$ cat src/rtl/dm_pkg.sv
// Shared defaults and FSM state encoding for the two-requester data-memory arbiter.
package dm_pkg;

  localparam int unsigned ADDR_W_DEFAULT = 8;
  localparam int unsigned DATA_W_DEFAULT = 32;

  typedef enum logic [1:0] {
    IDLE   = 2'd0,
    ACCESS = 2'd1,
    RESP   = 2'd2
  } state_e;

endpackage

$ cat src/rtl/rr_arb2.sv
// Two-way round-robin pick: a lone request wins, a tie goes to the requester that was not last served.
module rr_arb2 (
  input  logic [1:0] req,
  input  logic       last_id,
  output logic       winner
);

  always_comb begin
    winner = 1'b0;
    case (req)
      2'b01:   winner = 1'b0;
      2'b10:   winner = 1'b1;
      2'b11:   winner = ~last_id;
      default: winner = 1'b0;
    endcase
  end

endmodule

$ cat src/rtl/dm_arbiter.sv
// Shares one single-cycle data memory between two requesters; each access takes
// IDLE -> ACCESS -> RESP, so one access completes every three cycles.
module dm_arbiter
  import dm_pkg::*;
#(
  parameter int unsigned ADDR_W = ADDR_W_DEFAULT,
  parameter int unsigned DATA_W = DATA_W_DEFAULT
) (
  input  logic              clock,
  input  logic              reset,
  input  logic              req0,
  input  logic              we0,
  input  logic [ADDR_W-1:0] addr0,
  input  logic [DATA_W-1:0] wdata0,
  input  logic              req1,
  input  logic              we1,
  input  logic [ADDR_W-1:0] addr1,
  input  logic [DATA_W-1:0] wdata1,
  output logic              gnt0,
  output logic              gnt1,
  output logic              done0,
  output logic              done1,
  output logic [DATA_W-1:0] rdata0,
  output logic [DATA_W-1:0] rdata1,
  output logic              MemRead,
  output logic              MemWrite,
  output logic [ADDR_W-1:0] Address,
  output logic [DATA_W-1:0] WriteData,
  input  logic [DATA_W-1:0] ReadData,
  output logic              busy
);

  state_e state_q, state_d;

  logic              last_id_q;
  logic              id_q;
  logic              we_q;
  logic [ADDR_W-1:0] addr_q;
  logic [DATA_W-1:0] wdata_q;
  logic [DATA_W-1:0] rdata0_q, rdata1_q;
  logic              winner;
  logic              any_req;
  logic              grant;

  assign any_req = req0 | req1;
  assign grant   = (state_q == IDLE) & any_req;

  rr_arb2 u_rr_arb2 (
    .req     ({req1, req0}),
    .last_id (last_id_q),
    .winner  (winner)
  );

  always_ff @(posedge clock or posedge reset) begin
    if (reset) begin
      state_q <= IDLE;
    end else begin
      state_q <= state_d;
    end
  end

  always_comb begin
    state_d = state_q;
    unique case (state_q)
      IDLE:    if (any_req) state_d = ACCESS;
      ACCESS:  state_d = RESP;
      RESP:    state_d = IDLE;
      default: state_d = IDLE;
    endcase
  end

  always_comb begin
    gnt0     = 1'b0;
    gnt1     = 1'b0;
    done0    = 1'b0;
    done1    = 1'b0;
    MemRead  = 1'b0;
    MemWrite = 1'b0;
    busy     = 1'b0;
    unique case (state_q)
      ACCESS: begin
        gnt0     = ~id_q;
        gnt1     = id_q;
        MemRead  = ~we_q;
        // Gated by reset so a write in flight can never reach the memory edge.
        MemWrite = we_q & ~reset;
        busy     = 1'b1;
      end
      RESP: begin
        done0 = ~id_q;
        done1 = id_q;
        busy  = 1'b1;
      end
      default: ;
    endcase
  end

  // Command latch; last_id starts at 1 so requester 0 wins the first tie.
  always_ff @(posedge clock or posedge reset) begin
    if (reset) begin
      last_id_q <= 1'b1;
      id_q      <= 1'b0;
      we_q      <= 1'b0;
      addr_q    <= '0;
      wdata_q   <= '0;
    end else if (grant) begin
      last_id_q <= winner;
      id_q      <= winner;
      we_q      <= winner ? we1 : we0;
      addr_q    <= winner ? addr1 : addr0;
      wdata_q   <= winner ? wdata1 : wdata0;
    end
  end

  always_ff @(posedge clock or posedge reset) begin
    if (reset) begin
      rdata0_q <= '0;
      rdata1_q <= '0;
    end else if ((state_q == ACCESS) && !we_q) begin
      if (id_q) begin
        rdata1_q <= ReadData;
      end else begin
        rdata0_q <= ReadData;
      end
    end
  end

  assign Address   = addr_q;
  assign WriteData = wdata_q;
  assign rdata0    = rdata0_q;
  assign rdata1    = rdata1_q;

endmodule

$ cat config.mk
export PLATFORM = asap7
export DESIGN_NAME = dm_arbiter
export DESIGN_NICKNAME = d
export VERILOG_FILES = /design/src/rtl/dm_pkg.sv /design/src/rtl/rr_arb2.sv /design/src/rtl/dm_arbiter.sv
export SDC_FILE = /design/constraint.sdc
export NUM_CORES = 1
export LEC_CHECK = 0
export ABC_AREA = 1
export BUFFER_PORTS_ARGS = -buffer_cell BUFx3_ASAP7_75t_R
export CORE_MARGIN = 1.2
export CORE_UTILIZATION = 35
export CORNER = TC
export DETAILED_ROUTE_END_ITERATION = 7
export GPL_TIMING_DRIVEN = 0
export PLACE_DENSITY = 0.69
export SETUP_SLACK_MARGIN = 40.0
export SLEW_MARGIN = 10
export SYNTH_ARGS = -nofsm -noshare
export SYNTH_HDL_FRONTEND = slang
export SYNTH_HIERARCHICAL = 1
export SYNTH_MINIMUM_KEEP_SIZE = 0
export SYNTH_SLANG_ARGS = --single-unit
export TNS_END_PERCENT = 100
$ cat constraint.sdc
# times in ps, capacitances in fF
create_clock -name clock -period 450 [get_ports clock]
set_input_delay 45 -clock clock [delete_from_list [all_inputs] [get_ports clock]]
set_output_delay 45 -clock clock [all_outputs]
set_load 5 [all_outputs]
# Word level (Yosys, flattened, before mapping)

Cells that the tools add are included.

Multiplexer cells: 13
Equality and inequality tests: 5
Bitwise operators: 7
Reduce and logical (&&, ||, !) cells: 6

Operator list:

| cell                                                 | number |
|---|---|
| 2-to-1 mux 32 bit                                    | 1 |
| 2-to-1 mux 1 bit                                     | 8 |
| 2-to-1 mux 8 bit                                     | 1 |
| equality test 2 bit (second input constant)          | 3 |
| NOT 1 bit                                            | 4 |
| one-hot mux 2 bit (2 select lines)                   | 1 |
| AND reduction 2 bit                                  | 2 |
| bitwise AND 1 bit                                    | 2 |
| equality test 2 x 1 -> 1 bit (second input constant) | 1 |
| logical NOT 2 bit                                    | 1 |
| 2-to-1 mux 2 bit                                     | 1 |
| != test 2 bit (second input constant)                | 1 |
| one-hot mux 1 bit (2 select lines)                   | 1 |
| OR reduction 2 bit                                   | 1 |
| logical AND 1 bit                                    | 1 |
| logical NOT 1 bit                                    | 1 |
| bitwise OR 1 bit                                     | 1 |

Output and inout bits: 111
Register bits after elaboration: 109
Logic and storage cells: 39
Bits of input ports: 118

# Logic depth before layout (Yosys ltp)

Depth after elaboration: 3
Depth in mapped cells: 7
Mapped depth without buffers: 5

# By module

The synthesis kept the hierarchy.

By module, submodules not included:

| module     | sequential area each (µm²) | times used | area each (µm²) | cells an instance |
|---|---|---|---|---|
| dm_arbiter | 41.320                     | 1          | 98.123          | 679 |
| rr_arb2    | 0.000                      | 1          | 0.175           | 2 |

# Worst setup path after synthesis

Ideal clock, no wire load.

Path type: input-to-output
Start: in reset
End: out MemWrite
Required time: 405.0 ps
Arrival time: 461.2 ps
Buffers on the path: 0
Stages: 2
Slack: -56.2 ps
Cell sequence: INVx1 -> AND3x1

Word-level cells in the longest chain between the ends: 3

RTL lines:

| what              | line             | source |
|---|---|---|
| from (decl)       | dm_arbiter.sv:10 | `input logic reset,` |
| NOT 1 bit         | dm_arbiter.sv:86 | `MemWrite = we_q & ~reset;` |
| bitwise AND 1 bit | dm_arbiter.sv:86 |  |
| 2-to-1 mux 1 bit  | dm_arbiter.sv:80 | `unique case (state_q)` |
| to (decl)         | dm_arbiter.sv:26 | `output logic MemWrite,` |

No other way between the ends.

# Worst setup path after layout

Start: reg id_q
End: out done0

Word-level cells in the longest chain between the ends: 2

RTL lines:

| what                   | line              | source |
|---|---|---|
| from (decl)            | dm_arbiter.sv:36  | `logic id_q;` |
| from (signal assigned) | dm_arbiter.sv:108 | `id_q <= winner;` |
| NOT 1 bit (no line)    | -                 |  |
| 2-to-1 mux 1 bit       | dm_arbiter.sv:80  |  |
| to (decl)              | dm_arbiter.sv:21  | `output logic done0,` |

No other way between the ends.

==> flow_summary_export.csv <==
group,metric,value,unit
yosys,synth_simple_gate_area_share,28.7,%
critical_path,critPathMostFrequentCell,"BUFx3_ASAP7_75t_R",
critical_path,crit_required,405,ps
critical_path,reg2reg_depth,8,
finish,fin_util,48.9,%
clock_network,clock_sink_count,109,
sta,finalClockSkew,4.70,ps
drt,route.detailed.vias_per_inst,5.79,
yosys,ys.warnings.count,33,
drt,wl_per_cell,1.89,µm
critical_path,cp_max_fo,10,
floorplan,die_h,19.2,µm
yosys,synth_top_area_cell,"DFFASRHQNx1_ASAP7_75t_R",
critical_path,critPathMaxStageDelay,60,ps
critical_path,cp.depth,5,
yosys,synth_top_flop_cell,"DFFASRHQNx1_ASAP7_75t_R",
floorplan,fp-row-count,61,
sta,maxSlewViolCount,0,
critical_path,critPathArrivalTime,298,ps
clock_network,cts.root.buffer_cell,"BUFx4_ASAP7_75t_R",
finish,regArea,41.3,µm²
min_path,hold-path-cell-count,4,
yosys,largest_family_of_logic_cells_by_synthesized_area,"simple AND/OR/NAND/NOR gates",
placement,dp.cells,1141,
yosys,synth-xor-area-share,0.163,%
yosys,synthesis.instances,681,
grt,first_global_vias,6754,
sta,timing.setup.tns,0,ps
clock_network,cts_made_buffers,9,
grt,grt_remaining_overflow,0,
power_and_ir_drop,vdd_ir_drop_max,0.00649,V
floorplan,dieArea,367,µm²
power_and_ir_drop,powerDensity,15300,nW/µm²
yosys,synth_commonest_cells,"147 x INVx1_ASAP7_75t_R, 109 x DFFASRHQNx1_ASAP7_75t_R, 88 x NOR2x1_ASAP7_75t_R",
sta,final_critical_path_time_including_i_o_delays_and_setup,343,ps
finish,num_antenna_cells,0,
min_path,hold_path_class,"primary input to flip-flop",
placement,gp_congestion,0.518,
drt,via_count,7112,
finish,nNetsFinal,1219,
clock_network,cts_max_path_buffers,2,
drt,totalWireLength,2330,µm
clock_network,cts_setup_buffers,0,
drt,drcViolationCount,0,
yosys,synthDistinctLibCells,23,
power_and_ir_drop,total_leakage_power,94.7,nW
yosys,yosysTopAreaCellShare,42.0,%
sta,max-slew-margin-rel,69.9,%
sta,period_utilization,76.2,%
sta,unrepaired_setup_endpoints_after_global_routing,"false",
placement,port_buffers,228,
yosys,synth.ff_latch_count,109,
floorplan,pin_count,229,
critical_path,critical-path-top-delay-family,"buffers and inverters",
clock_network,tritoncts_clock_tree,"built",
yosys,synthesis.area,98.3,µm²
finish,syn2layout_area_growth,36.7,%
yosys,yosys-top-cells-area,"DFFASRHQNx1_ASAP7_75t_R 42%, AOI21x1_ASAP7_75t_R 8.8%, NOR2x1_ASAP7_75t_R 7.8%",
finish,final_layout_size_suffix_gt1_share,39.3,%
yosys,synth_most_common_cell,"INVx1_ASAP7_75t_R",
clock_network,post_cts_resize_count,0,
clock_network,clk_latency,68,ps
finish,fillerInstances,1412,
floorplan,starting_density_of_the_core,35.8,%
critical_path,startpoint_type,"flip-flop",
yosys,synthAdderAreaFrac,0,%
finish,multi_input_comb_area,44.6,µm²
sta,setup_violations,0,
sta,hold_viol,0,
critical_path,endpoint_kind,"output port",
yosys,synth-compound-area-share,16.5,%
grt,grt_pass1_wl,3590,µm
grt,maximum_number_of_pins_on_one_net_before_global_route_repair,51,
sta,final.setup.worst_slack,107,ps
drt,detail_route.iter0.violations,104,
placement,preCtsSetupSlack,178,ps
drt,drt_first_pass_iters,4,
yosys,post_synth.cell_area_avg,0.144,µm²
clock_network,cts.hold.buffers_added,47,
drt,postRouteAntennaNets,0,
placement,hpwl,1850,µm
job,drv.max_cap_violation_count,0,
critical_path,critical_path.n_buffers_inverters,4,
critical_path,list_of_cells_traversed_by_the_critical_path,"BUFx3, BUFx3, BUFx2, AND3x1, BUFx3",
finish,final_instance_count_without_filler_cells,1228,
critical_path,crit_path_top_delay_cell,"DFFASRHQNx1_ASAP7_75t_R",
sta,achievable-frequency,2920,MHz
sta,fin_hold_ws,3.00,ps
grt,grt_use_total,7.74,%
clock_network,cts_htree_levels,3,
critical_path,path_class,"flip-flop to output port",
sta,worstMarginPinSlew,96.4,ps
clock_network,clk_pin_slew_worst_paths,32,ps
outcome,result_of_the_run,"finished clean",
floorplan,die_w,19.2,µm
critical_path,reg2reg_setup_slack,178,ps
yosys,synth.yosys.seq_area_share,42.0,%
yosys,synth_async_sr_flop_share,100,%
floorplan,floorplan.core_area,275,µm²
worst reg2reg max path, stage delays in order (launching register included):
cell and delay [ps]:
DFFASRHQNx1_ASAP7_75t_R 68, INVx1_ASAP7_75t_R 15, AOI21x1_ASAP7_75t_R 17, BUFx3_ASAP7_75t_R 31, BUFx2_ASAP7_75t_R 46, NOR2x1_ASAP7_75t_R 23, AO21x1_ASAP7_75t_R 24, BUFx2_ASAP7_75t_R 19
AOI21x1_ASAP7_75t_R 11
layer usage:
layer	global-route usage (%)	vias to the layer above	routed length [µm]
M4	5.18	92	330
M3	14.7	415	1050
M1	-	2796	-
M6	0	0	0
M7	0	-	0
M2	16.6	3809	867
M5	1.67	0	76
per-stage QoR:
stage | total power, mW | cell area (µm²)
2_1_floorplan | 1.56 | 103
3_3_place_gp | 1.90 | 127
3_5_place_dp | 1.91 | 127
4_1_cts | 2.08 | 133
5_1_grt | 2.14 | 134
6_report | 2.06 | 134
flip-flops by register name, summed over array words and instances (netlist names):
signal     count
we_q           1
Address        8
state_q        2
WriteData     32
rdata1        32
id_q           1
rdata0        32
last_id_q      1
cell usage in the layout (no fill, tap or decap), types with 34 or more instances in the layout:
cell	n
INVx1_ASAP7_75t_R	146
AO21x1_ASAP7_75t_R	41
BUFx3_ASAP7_75t_R	234
OAI21x1_ASAP7_75t_R	34
BUFx2_ASAP7_75t_R	94
NOR2x1_ASAP7_75t_R	88
DFFASRHQNx1_ASAP7_75t_R	109
TIEHIx1_ASAP7_75t_R	109
AOI21x1_ASAP7_75t_R	74
worst paths after layout:
| check | start | endpoint |
|---|---|---|
| min | wdata0[12] | WriteData[12] |
| min reg2reg | last_id_q | last_id_q |
| max in group asynchronous | reset | last_id_q |
| min in group asynchronous | reset | WriteData[29] |
| max reg2reg | last_id_q | Address[4] |
| max | id_q | done0 |
cell type report:
type                       count  area share [%]
multi-input combinational    372            33.2
sequential                   109            30.8
timing repair buffer         301            19.3
inverter                     152            5.07
buffer                        47            4.15
tie                          109            3.55
tap                          122            2.65
clock buffer                  12            1.02
clock inverter                 4           0.271
cells by family (layout without fill, tap and decap cells):
group,Yosys count,count (layout)
other,1,109
XOR/XNOR,1,1
AO/OA/AOI/OAI,149,149
AND/OR/NAND/NOR,222,222
flip-flops,109,109
buffers and inverters,199,516
report_power, final:
group	switching (mW)	total, mW	internal, mW
clock network	0.0995	0.159	0.0599
logic	0.862	1.35	0.491
registers	0.0406	0.546	0.505
Power figures use the tool's default switching activity.
